$ cat src/rtl/uart_prog_loader.sv
`default_nettype none
// ============================================================================
// uart_prog_loader: assembles UART bytes into little-endian words and writes
// them to instruction memory until an end marker or a word limit is reached.
// Revision: 1.0
// ============================================================================
module uart_prog_loader #(
    parameter logic [31:0] BASE_ADDR  = 32'h0000_0000,
    parameter logic [31:0] END_MARKER = 32'hDEADBEEF,
    parameter int          MAX_WORDS  = 4096
) (
    input  logic        clk,
    input  logic        Rst,
    input  logic        prog,
    input  logic [7:0]  rx_data,
    input  logic        rx_valid,
    input  logic        mem_ready,
    output logic [31:0] mem_addr,
    output logic [31:0] mem_wdata,
    output logic        mem_wen,
    output logic        busy,
    output logic        done,
    output logic [15:0] word_count,
    output logic        err_overflow
);

    typedef enum logic [1:0] {
        S_IDLE    = 2'd0,
        S_COLLECT = 2'd1,
        S_WRITE   = 2'd2,
        S_DONE    = 2'd3
    } state_t;

    state_t      state_q, state_d;
    logic [31:0] addr_q, addr_d;
    logic [31:0] wdata_q, wdata_d;
    logic        wen_q, wen_d;
    logic        done_q, done_d;
    logic [15:0] count_q, count_d;
    logic        ovf_q, ovf_d;
    logic [23:0] asm_q, asm_d;
    logic [1:0]  idx_q, idx_d;
    logic        skid_full_q, skid_full_d;
    logic [7:0]  skid_q, skid_d;

    logic        byte_vld;
    logic [7:0]  byte_val;
    logic [31:0] word_full;
    logic [15:0] count_inc;

    assign word_full = {byte_val, asm_q};
    assign count_inc = (count_q == 16'hFFFF) ? count_q : count_q + 16'd1;

    always_comb begin
        state_d     = state_q;
        addr_d      = addr_q;
        wdata_d     = wdata_q;
        wen_d       = wen_q;
        done_d      = done_q;
        count_d     = count_q;
        ovf_d       = ovf_q;
        asm_d       = asm_q;
        idx_d       = idx_q;
        skid_full_d = skid_full_q;
        skid_d      = skid_q;
        byte_vld    = 1'b0;
        byte_val    = 8'h00;

        case (state_q)
            S_IDLE: begin
                if (prog) begin
                    state_d     = S_COLLECT;
                    addr_d      = BASE_ADDR;
                    count_d     = 16'd0;
                    idx_d       = 2'd0;
                    done_d      = 1'b0;
                    ovf_d       = 1'b0;
                    skid_full_d = 1'b0;
                end
            end

            S_COLLECT: begin
                if (!prog) begin
                    state_d     = S_IDLE;
                    idx_d       = 2'd0;
                    skid_full_d = 1'b0;
                end else begin
                    // A held skid byte is older than anything on rx, so it goes first
                    // and a simultaneous rx byte takes its place in the skid.
                    if (skid_full_q) begin
                        byte_vld    = 1'b1;
                        byte_val    = skid_q;
                        skid_full_d = rx_valid;
                        if (rx_valid) skid_d = rx_data;
                    end else if (rx_valid) begin
                        byte_vld = 1'b1;
                        byte_val = rx_data;
                    end

                    if (byte_vld) begin
                        idx_d = idx_q + 2'd1;
                        case (idx_q)
                            2'd0:    asm_d[7:0]   = byte_val;
                            2'd1:    asm_d[15:8]  = byte_val;
                            2'd2:    asm_d[23:16] = byte_val;
                            default: begin
                                if (word_full == END_MARKER) begin
                                    state_d = S_DONE;
                                    done_d  = 1'b1;
                                end else begin
                                    state_d = S_WRITE;
                                    wdata_d = word_full;
                                    wen_d   = 1'b1;
                                end
                            end
                        endcase
                    end
                end
            end

            S_WRITE: begin
                if (!prog) begin
                    state_d     = S_IDLE;
                    wen_d       = 1'b0;
                    idx_d       = 2'd0;
                    skid_full_d = 1'b0;
                end else begin
                    if (rx_valid) begin
                        if (skid_full_q) begin
                            ovf_d = 1'b1;
                        end else begin
                            skid_full_d = 1'b1;
                            skid_d      = rx_data;
                        end
                    end
                    if (mem_ready) begin
                        wen_d   = 1'b0;
                        addr_d  = addr_q + 32'd4;
                        count_d = count_inc;
                        if ({16'd0, count_inc} == 32'(MAX_WORDS)) begin
                            state_d = S_DONE;
                            done_d  = 1'b1;
                        end else begin
                            state_d = S_COLLECT;
                        end
                    end
                end
            end

            default: begin
                if (!prog) state_d = S_IDLE;
            end
        endcase
    end

    always_ff @(posedge clk) begin
        if (Rst) begin
            state_q     <= S_IDLE;
            addr_q      <= BASE_ADDR;
            wdata_q     <= 32'd0;
            wen_q       <= 1'b0;
            done_q      <= 1'b0;
            count_q     <= 16'd0;
            ovf_q       <= 1'b0;
            asm_q       <= 24'd0;
            idx_q       <= 2'd0;
            skid_full_q <= 1'b0;
            skid_q      <= 8'd0;
        end else begin
            state_q     <= state_d;
            addr_q      <= addr_d;
            wdata_q     <= wdata_d;
            wen_q       <= wen_d;
            done_q      <= done_d;
            count_q     <= count_d;
            ovf_q       <= ovf_d;
            asm_q       <= asm_d;
            idx_q       <= idx_d;
            skid_full_q <= skid_full_d;
            skid_q      <= skid_d;
        end
    end

    assign mem_addr     = addr_q;
    assign mem_wdata    = wdata_q;
    assign mem_wen      = wen_q;
    assign busy         = (state_q == S_COLLECT) || (state_q == S_WRITE);
    assign done         = done_q;
    assign word_count   = count_q;
    assign err_overflow = ovf_q;

endmodule
`default_nettype wire

$ cat config.mk
export PLATFORM = asap7
export DESIGN_NAME = uart_prog_loader
export DESIGN_NICKNAME = d
export VERILOG_FILES = /design/src/rtl/uart_prog_loader.sv
export SDC_FILE = /design/constraint.sdc
export NUM_CORES = 1
export LEC_CHECK = 0
export BUFFER_PORTS_ARGS = -buffer_cell BUFx2_ASAP7_75t_R
export CORE_UTILIZATION = 40
export CORNER = BC
export DETAILED_ROUTE_END_ITERATION = 12
export GPL_ROUTABILITY_DRIVEN = 0
export GPL_TIMING_DRIVEN = 0
export PLACE_DENSITY = 0.58
export SYNTH_ARGS = -nofsm -noshare
export SYNTH_HDL_FRONTEND = slang
export SYNTH_SLANG_ARGS = --single-unit
$ cat constraint.sdc
# times in ps, capacitances in fF
create_clock -name clk -period 260 [get_ports clk]
set_clock_uncertainty 5 [all_clocks]
set_input_delay 39 -clock clk [delete_from_list [all_inputs] [get_ports clk]]
set_output_delay 39 -clock clk [all_outputs]
set_load 1 [all_outputs]
==> results of run 1 <==
through the flow:
step           cells  setup TNS [ps]  hold WS (ps)  util (%)  power [mW]
2_1_floorplan    717               0          32.6         -       0.796
6_report         966               0          3.05      48.9        1.76
5_1_grt          966           -19.9         0.457      48.9        1.79
4_1_cts          962               0          3.10      48.7        1.76
3_3_place_gp     919            -362          33.9      45.3       0.816
3_5_place_dp     919            -386          34.6      45.3       0.817
repair_timing:
action / CTS / global route
endpoints found under the setup margin: 33 / 30
pin swaps: 2 / 2
gates cloned: 0 / 0
hold buffers: 8 / 0
setup buffers: 5 / 4
resized for setup: 4 / 6
hold endpoints to repair: 8 / 0
registers in the layout, indices dropped and copies added, names as in the netlist:
register / flops
done: 1
asm_q: 24
skid_q: 8
mem_wdata: 32
mem_wen: 1
state_q: 2
word_count: 16
err_overflow: 1
skid_full_q: 1
idx_q: 2
mem_addr: 30
worst max-delay path, delay by kind of cell, from the launching register on:
kind                   cells  cell delay [ps]
AO/OA/AOI/OAI              2               40
buffers and inverters      1               21
flip-flops                 1               44
AND/OR/NAND/NOR            4              140
per-layer routing:
metal	vias to the layer above	share of wire, %
M5	0	3.4
M1	2700	-
M2	3747	44
M3	403	45
M4	80	8.2
M6	0	0
M7	-	0
logic make-up (layout without fill, tap and decap cells):
kind of cell              after synthesis  in the layout  synth area share (%)
and+or+nand+nor                       232            232                  24.9
AOI/OAI and AO/OA                     185            185                  22.7
buffers and inverters                 165            306                  10.2
DFF                                   118            118                  39.4
xor gates and xnor gates               15             15                  2.76
other                                   1              2                0.0501
cells in the mapped netlist (2+ instances only):
library cell / instances
OR4x1: 28
INVx1: 118
XNOR2x2: 14
OR2x2: 16
AO21x1: 58
AND3x1: 29
NAND3x1: 3
NOR2x1: 23
BUFx2: 41
OAI21x1: 11
NAND2x1: 53
AO32x1: 4
BUFx6f: 3
BUFx3: 2
AO22x1: 2
AND2x2: 17
OA22x2: 3
OR5x1: 11
OR3x1: 33
AOI211x1: 2
AND4x1: 14
NOR3x1: 3
AOI21x1: 20
OA211x2: 61
DFFHQNx1: 118
OA21x2: 24
cell type report:
cell class              instances  area share [%]
clock buffers                  28            5.77
repair buffers                111            7.82
inverters                     118            4.91
plain buffers                  47            3.68
clock inverters                 2           0.139
flip-flops and latches        118            32.8
tie cells                       2          0.0832
well taps                     108            3.00
multi-input cells             432            41.9
how the worst min path moves through the flow:
stage            startpoint           end  slack [ps]
2_1_floorplan  mem_addr[26]  mem_addr[26]          33
3_3_place_gp   mem_addr[26]  mem_addr[26]          34
3_5_place_dp   mem_addr[26]  mem_addr[26]          35
4_1_cts          rx_data[2]     skid_q[2]           3
5_1_grt          rx_data[1]     skid_q[1]         0.5
6_report         rx_data[2]     skid_q[2]           3
power by group:
group	total, mW	switching (mW)	internal [mW]
Clock	0.956	0.293	0.663
Sequential	0.699	0.00482	0.694
Combinational	0.102	0.0607	0.0417
==> metrics.md, run 1 <==
| Metric | Value |
|---|---|
| Hpwl dp | `~1500 µm` |
| Worst path most repeated cell | `OR5x1` |
| Register area share after synthesis | `39.4%` |
| Routing usage on M3 | `around 16%` |
| R2R Setup Slk | `slightly below 3 ps` |
| # diodes | `0` |
| Type of destination of the critical path | `flip-flop` |
| Share of cells above drive strength 1 | `between 30% and 40%` |
| First-pass GRT wire length | `around 3200 µm` |
| Multi-input gate area | `44.0 µm²` |
| CP Class | `flip-flop to flip-flop` |
| Die Footprint | `281 µm²` |
| GR peak layer | `M2` |
| Most frequent cells in the layout | `BUFx2 (142), INVx1 (118), DFFHQNx1 (117), OA211x2 (61), AO21x1 (56)` |
| Dpl ws | `-17.1 ps` |
| Core area | `about 210 µm²` |
| Pleak | `73.3 nW` |
| Avg Cell Area, Syn | `0.122 µm²` |
| Num ports | `just under 100` |
| Area delta synth->final | `20.4%` |
| M4 routed WL | `165 µm` |
| Pin count of the biggest net entering global routing | `17` |
| RSZ-0062 raised after global routing | `true` |
| Initial core utilization | `about two fifths` |
| Max-slew headroom | `83.8%` |
| H-tree levels | `4` |
| First-pass DRT Iterations | `3` |
| Synth top area share | `about two fifths` |
| Root buffer cell | `BUFx4` |
| Critical path peak fanout | `10` |
| Worst-Margin Slew | `approximately 52 ps` |
| Initial drt markers | `~180` |
| CP arrival | `approximately 310 ps` |
| DR DRC count | `0` |
| Vias per cell | `between 7 and 8` |
| GRT Residual Overflow | `0` |
| Reg-to-Reg End | `mem_wdata[14]` |
| Period utilization | `around 100%` |
| Clk slew on worst S/H paths | `around 11 ps` |
| Fmax | `approximately 3.9 GHz` |
| Rows | `54` |
| M2 Wirelength | `between 800 and 900 µm` |
| Setup violators final | `0` |
| Max incr delay on CP | `around 45 ps` |
| Required @ worst endpoint | `313 ps` |
| Skew-Pair Late Insertion Delay | `around 64 ps` |
| Most used DFF post-synth | `DFFHQNx1` |
| Routed Antenna Nets | `0` |
| Height of the chip | `~17 µm` |
| Vias in the first global route | `6,429` |
| Grt M4 use | `2.93%` |
| Crit-path cells | `OR4x1 > OR5x1 > OR5x1 > OR5x2 > BUFx6f > AO21x1 > OA211x2` |
| PnR worst setup slack | `approximately 3.0 ps` |
| Yosys top cell by area | `DFFHQNx1` |
| Hold Crit Class | `input pin to flip-flop` |
| CP max stage cell | `OR5x2` |
| Crit path capture | `mem_wdata[14]` |
| Mapped cell area | `roughly 87 µm²` |
| R2R Path Start | `asm_q[12]` |
| CP Launch Point | `asm_q[12]` |
| Port bufs | `94` |
| Total CTS buffers | `17` |
| Clock sinks | `~120` |
| Overall routing resource usage | `between 8 and 9%` |
| Dpl cell area | `97.3 µm²` |
| Final min period | `257 ps` |
| Asr flop ratio synth | `0%` |
| Hold Path Depth | `3` |
| Per-cell routed wire length | `between 2 and 2.5 µm` |
| Max-cap violations | `0` |
| Routed wl M3 | `~900 µm` |
| Commonest non-fill, non-tap cell in the layout | `BUFx2` |
| Final Hold Viols | `0` |
| Startpoint type of the worst setup path | `flip-flop` |
| Fin area | `around 110 µm²` |
| Final Max Tran Viols | `0` |
| Status | `complete, no violations` |
| CTS tree | `built` |
| Clock tree buffer depth | `2` |
| Worst vdd ir | `~6.3 mV` |
| Top post-synthesis cells by area | `DFFHQNx1 (39%), OA211x2 (8.2%), INVx1 (5.9%)` |
| GR Util M2 | `a little over a fifth` |
| Worst r2r path cells | `7` |
| Vias | `between 6,000 and 7,000` |
| Nets | `860` |
| Warnings from Yosys | `1` |
| Post-synthesis cell type count | `31` |
| Register area | `~34 µm²` |
| Count of state elements after synthesis | `~120` |
| FILL cells | `around 1,100` |
| Syn Inst Count | `716` |
| Pwr/cell area | `about 17,000 mW/mm²` |
| Die width | `around 17 µm` |
| Final wirelength | `around 2000 µm` |
Note: power is estimated with default switching activity, not from simulation.
==> inputs of run 2 (changes only) <==
==> constraint.sdc (replaced) <==
# times in ps, capacitances in fF
create_clock -name clk -period 300 [get_ports clk]
set_clock_uncertainty 5 [all_clocks]
set_input_delay 45 -clock clk [delete_from_list [all_inputs] [get_ports clk]]
set_output_delay 45 -clock clk [all_outputs]
set_load 1 [all_outputs]
==> metrics.md, run 2 (synthesis results as in run 1) <==
| Metric | Value |
|---|---|
| Vias per cell | `7.15` |
| Multi-input gate area | `around 44 µm²` |
| Area delta synth->final | `19.3%` |
| Post-route setup TNS | `0 ps` |
| Pin count of the biggest net entering global routing | `17` |
| GRT Residual Overflow | `0` |
| Height of the chip | `between 15 and 20 µm` |
| Routed Antenna Nets | `0` |
| Hold_buf cts | `8` |
| Startpoint type of the worst setup path | `flip-flop` |
| Total CTS buffers | `17` |
| Vias in the first global route | `6,420` |
| Final min period | `approximately 270 ps` |
| Final Max Tran Viols | `0` |
| Routing usage on M3 | `15.9%` |
| DR DRC count | `0` |
| Root buffer cell | `BUFx4` |
| Rows | `54` |
| Skew-Pair Late Insertion Delay | `approximately 65 ps` |
| Fmax | `about 3.7 GHz` |
| Period utilization | `91.2%` |
| Fin area | `about 100 µm²` |
| Setup bufs post-CTS | `0` |
| GR peak layer | `M2` |
| Worst-Margin Slew | `approximately 53 ps` |
| GR Util M2 | `a little over a fifth` |
| Overall routing resource usage | `under 10%` |
| CP arrival | `roughly 320 ps` |
| Clock tree buffer depth | `2` |
| Vias | `~7,000` |
| Nets | `~850` |
| Dpl cell area | `just under 100 µm²` |
| Initial drt markers | `191` |
| Worst Path Buf+Inv | `2` |
| First-pass GRT wire length | `~3200 µm` |
| Final wirelength | `roughly 2000 µm` |
| Worst Hold Launch | `rx_data[2]` |
| Required @ worst endpoint | `around 350 ps` |
| CP Class | `flip-flop to flip-flop` |
| Critical path peak fanout | `10` |
| Core area | `between 200 and 250 µm²` |
| Clk slew on worst S/H paths | `11 ps` |
| Per-cell routed wire length | `2.09 µm` |
| Most frequent cells in the layout | `BUFx2 (144), INVx1 (118), DFFHQNx1 (118), OA211x2 (61), AO21x1 (58)` |
| Share of cells above drive strength 1 | `about 37%` |
| Status | `complete, no violations` |
| Grt M4 use | `around 2.9%` |
| R2R Path Start | `skid_full_q` |
| Initial core utilization | `40.6%` |
| Final hold slack | `around 8.7 ps` |
| Hold Crit Class | `input pin to flip-flop` |
| # diodes | `0` |
| Hpwl dp | `~1500 µm` |
| Port bufs | `between 90 and 100` |
| Clock sinks | `about 120` |
| CP Launch Point | `skid_full_q` |
| Final Hold Viols | `0` |
| Type of destination of the critical path | `flip-flop` |
| CP max stage cell | `DFFHQNx1` |
| Post_cts resized | `0` |
| Register area | `about 34 µm²` |
| Number of flip-flops in the largest register | `32` |
| FILL cells | `1,148` |
| Pleak | `a little over 70 nW` |
| Max incr delay on CP | `41 ps` |
| Die Footprint | `~280 µm²` |
| H-tree levels | `4` |
| Pwr/cell area | `14,600 mW/mm²` |
| Top delay family on crit path | `simple AND/OR/NAND/NOR gates` |
| Max-cap violations | `0` |
| Num ports | `between 90 and 100` |
| Setup violators final | `0` |
| Crit-path cells | `BUFx3 > AND3x1 > AO21x1 > OR4x1 > OR4x1 > NAND2x2 > BUFx2 > OA211x2` |
| First-pass DRT Iterations | `4` |
| Max-slew headroom | `83.3%` |
| Worst vdd ir | `5.39 mV` |
| RSZ-0062 raised after global routing | `false` |
| Worst path most repeated cell | `OR4x1` |
| Commonest non-fill, non-tap cell in the layout | `BUFx2` |
| CTS tree | `built` |
| Die width | `16.8 µm` |
==> run 2: stage by stage <==
step	util, %	instances	setup slack, ps	total power [mW]
after floorplan	-	717	48.6	0.690
after global placement	45.3	919	18.4	0.707
after detailed placement	45.3	919	16.9	0.708
after CTS	48.4	957	28.6	1.53
after global routing	48.4	957	20.2	1.55
final	48.4	957	26.5	1.52
==> run 2: tightest hold or removal path, delay by kind of cell <==
| family | cells | cell delay, ps |
|---|---|---|
| AO/OA/AOI/OAI | 1 | 21 |
| buffers and inverters | 2 | 23 |
==> run 2: final timing paths <==
path | end | slack, ps | cells past startpoint
worst max-delay path | mem_wdata[14] | 27 | 8
worst min-delay path | skid_q[2] | 9 | 3
worst max register to register | mem_wdata[14] | 27 | 8
worst min register to register | mem_addr[26] | 35 | 1
==> run 2: cell type report <==
class / instances / share of cell area [%]
timing repair buffer: 102 / 7.14
tap: 108 / 3.02
tie: 2 / 0.0840
clock buffer: 28 / 5.83
buffer: 47 / 3.57
clock inverter: 2 / 0.140
multi-input combinational: 432 / 42.2
sequential: 118 / 33.0
inverter: 118 / 4.96
==> run 2: report_power, final <==
part           switching (mW)  internal (mW)
Combinational          0.0516         0.0347
Sequential            0.00471          0.602
Clock                   0.253          0.574
==> run 2: layer usage <==
layer | routed length, µm | up-vias
M7 | 0 | -
M6 | 0 | 0
M5 | 71 | 0
M4 | 162 | 81
M3 | 897 | 368
M2 | 864 | 3716
M1 | - | 2682
==> inputs of run 3 (changes only) <==
--- a/config.mk
+++ b/config.mk
@@ -11,7 +11,8 @@
 export DETAILED_ROUTE_END_ITERATION = 12
 export GPL_ROUTABILITY_DRIVEN = 0
 export GPL_TIMING_DRIVEN = 0
-export PLACE_DENSITY = 0.58
+export MAX_ROUTING_LAYER = M5
+export PLACE_DENSITY_LB_ADDON = 0.2
 export SYNTH_ARGS = -nofsm -noshare
 export SYNTH_HDL_FRONTEND = slang
 export SYNTH_SLANG_ARGS = --single-unit
==> metrics.md, run 3 (synthesis results as in run 1) <==
| Metric | Value |
|---|---|
| Status | `complete, no violations` |
| Fin area | `slightly above 100 µm²` |
| Sw Pwr | `309 µW` |
| First-pass GRT wire length | `~3100 µm` |
| Overall routing resource usage | `between 10 and 15%` |
| Routed wl M3 | `between 900 and 1000 µm` |
| Crit-path cells | `BUFx3 > AND3x1 > AO21x1 > OR4x1 > OR4x1 > NAND2x2 > BUFx2 > OA211x2` |
| Worst r2r path cells | `8` |
| First-pass DRT Iterations | `4` |
| CTS tree | `built` |
| Post-route setup TNS | `0 ps` |
| Setup violators final | `0` |
| Initial core utilization | `40.6%` |
| Setup bufs post-CTS | `0` |
| GRT Residual Overflow | `0` |
| Vias | `~6,800` |
| M2 Wirelength | `approximately 830 µm` |
| Clock sinks | `approximately 120` |
| Pin count of the biggest net entering global routing | `17` |
| Port bufs | `between 90 and 100` |
| CP Class | `flip-flop to flip-flop` |
| Num ports | `between 90 and 100` |
| Routed Antenna Nets | `0` |
| Initial drt markers | `240` |
| Number of flip-flops in the largest register | `32` |
| M4 routed WL | `approximately 160 µm` |
| FILL cells | `about 1,100` |
| Rows | `54` |
| RSZ-0062 raised after global routing | `false` |
| H-tree levels | `4` |
| Vias in the first global route | `6,348` |
| Die Footprint | `around 280 µm²` |
| Core area | `roughly 210 µm²` |
| Max-cap violations | `0` |
| Most frequent cells in the layout | `BUFx2 (145), INVx1 (118), DFFHQNx1 (118), OA211x2 (61), AO21x1 (58)` |
| Clock tree buffer depth | `2` |
| Multi-input gate area | `43.9 µm²` |
| Per-cell routed wire length | `2.04 µm` |
| Vias per cell | `between 7 and 8` |
| Max incr delay on CP | `approximately 41 ps` |
| Hold Crit Class | `input pin to flip-flop` |
| Pwr/cell area | `~14,000 mW/mm²` |
| Required @ worst endpoint | `approximately 350 ps` |
| Root buffer cell | `BUFx4` |
| Area delta synth->final | `18.9%` |
| Final Hold Viols | `0` |
| Clk slew on worst S/H paths | `between 10 and 15 ps` |
| Sequential share of power | `about two fifths` |
| Fmax | `~3.7 GHz` |
| Type of destination of the critical path | `flip-flop` |
| Critical path peak fanout | `10` |
| # diodes | `0` |
| Final min period | `271 ps` |
| Sw frac | `between 20% and 30%` |
| Skew-Pair Late Insertion Delay | `roughly 62 ps` |
| Final Util | `~48%` |
| Clock Power Share | `53.0%` |
| DR DRC count | `0` |
| Pleak | `71.0 nW` |
| Nets | `~850` |
| Worst vdd ir | `4.17 mV` |
| Share of cells above drive strength 1 | `37.5%` |
| Height of the chip | `16.8 µm` |
| Logic pwr share | `5.8%` |
| Final hold slack | `~11 ps` |
| CP arrival | `about 320 ps` |
| Final Max Tran Viols | `0` |
| Commonest non-fill, non-tap cell in the layout | `BUFx2` |
| Post_cts resized | `0` |
| Hold Path Depth | `3` |
| Worst-Margin Slew | `about 52 ps` |
| Startpoint type of the worst setup path | `flip-flop` |
| Register area | `approximately 34 µm²` |
| Final wirelength | `1960 µm` |
| CP max stage cell | `DFFHQNx1` |
| Total CTS buffers | `17` |
| Cell-internal power | `1.17 mW` |
| Die width | `between 15 and 20 µm` |
| Worst path most repeated cell | `OR4x1` |
| Max-slew headroom | `between 80% and 90%` |
| Period utilization | `between 90% and 100%` |
| Hpwl dp | `1480 µm` |
| Dpl cell area | `between 90 and 100 µm²` |
[run 3: final timing paths]
| kind | start | endpoint | slack, ps |
|---|---|---|---|
| worst min register to register | mem_wen | mem_wen | 36 |
| worst max register to register | skid_full_q | mem_wdata[15] | 29 |
| worst min-delay path | rx_data[4] | skid_q[4] | 11 |
| worst max-delay path | skid_full_q | mem_wdata[15] | 29 |
[run 3: layout make-up]
class                   count  share of cell area, %
tie cells                   2                 0.0843
plain buffers              47                   3.58
repair buffers            102                   7.16
clock inverters             2                  0.169
inverters                 118                   4.97
clock buffers              30                   5.52
flip-flops and latches    118                   33.1
well taps                 108                   3.03
multi-input cells         432                   42.3
[run 3: timing repair]
item	in CTS	in global routing
endpoints found under the setup margin	0	0
endpoints found under the hold margin	7	1
hold buffers	7	1
[run 3: power by group through the flow]
stage               Combinational, mW  Clock, mW  Sequential (mW)
finish                         0.0859      0.782            0.606
global route                   0.0902      0.809            0.606
CTS                            0.0858      0.788            0.607
detailed placement             0.0835          0            0.624
global placement               0.0830          0            0.624
floorplan                      0.0662          0            0.623
[run 3: metal layers]
metal | global-route usage [%] | vias up | share of wire [%]
M5 | 2.62 | 0 | 3.2
M4 | 2.36 | 76 | 7.9
M1 | - | 2684 | -
M3 | 16.2 | 363 | 46
M6 | - | 0 | 0
M2 | 20.4 | 3627 | 42
M7 | - | - | 0
[run 3: worst max-delay path: cells and delay by family (launching register included)]
kind            cells  cell delay (ps)
buf+inv             2               52
compound gates      2               49
simple gates        4              111
flops               1               41
[run 3: through the flow]
| stage | power (mW) | setup slack (ps) | cells |
|---|---|---|---|
| floorplan | 0.690 | 48.6 | 717 |
| detailed placement | 0.708 | 16.6 | 919 |
| global placement | 0.707 | 18.3 | 919 |
| finish | 1.47 | 28.7 | 959 |
| global route | 1.51 | 20.3 | 959 |
| CTS | 1.48 | 28.6 | 958 |
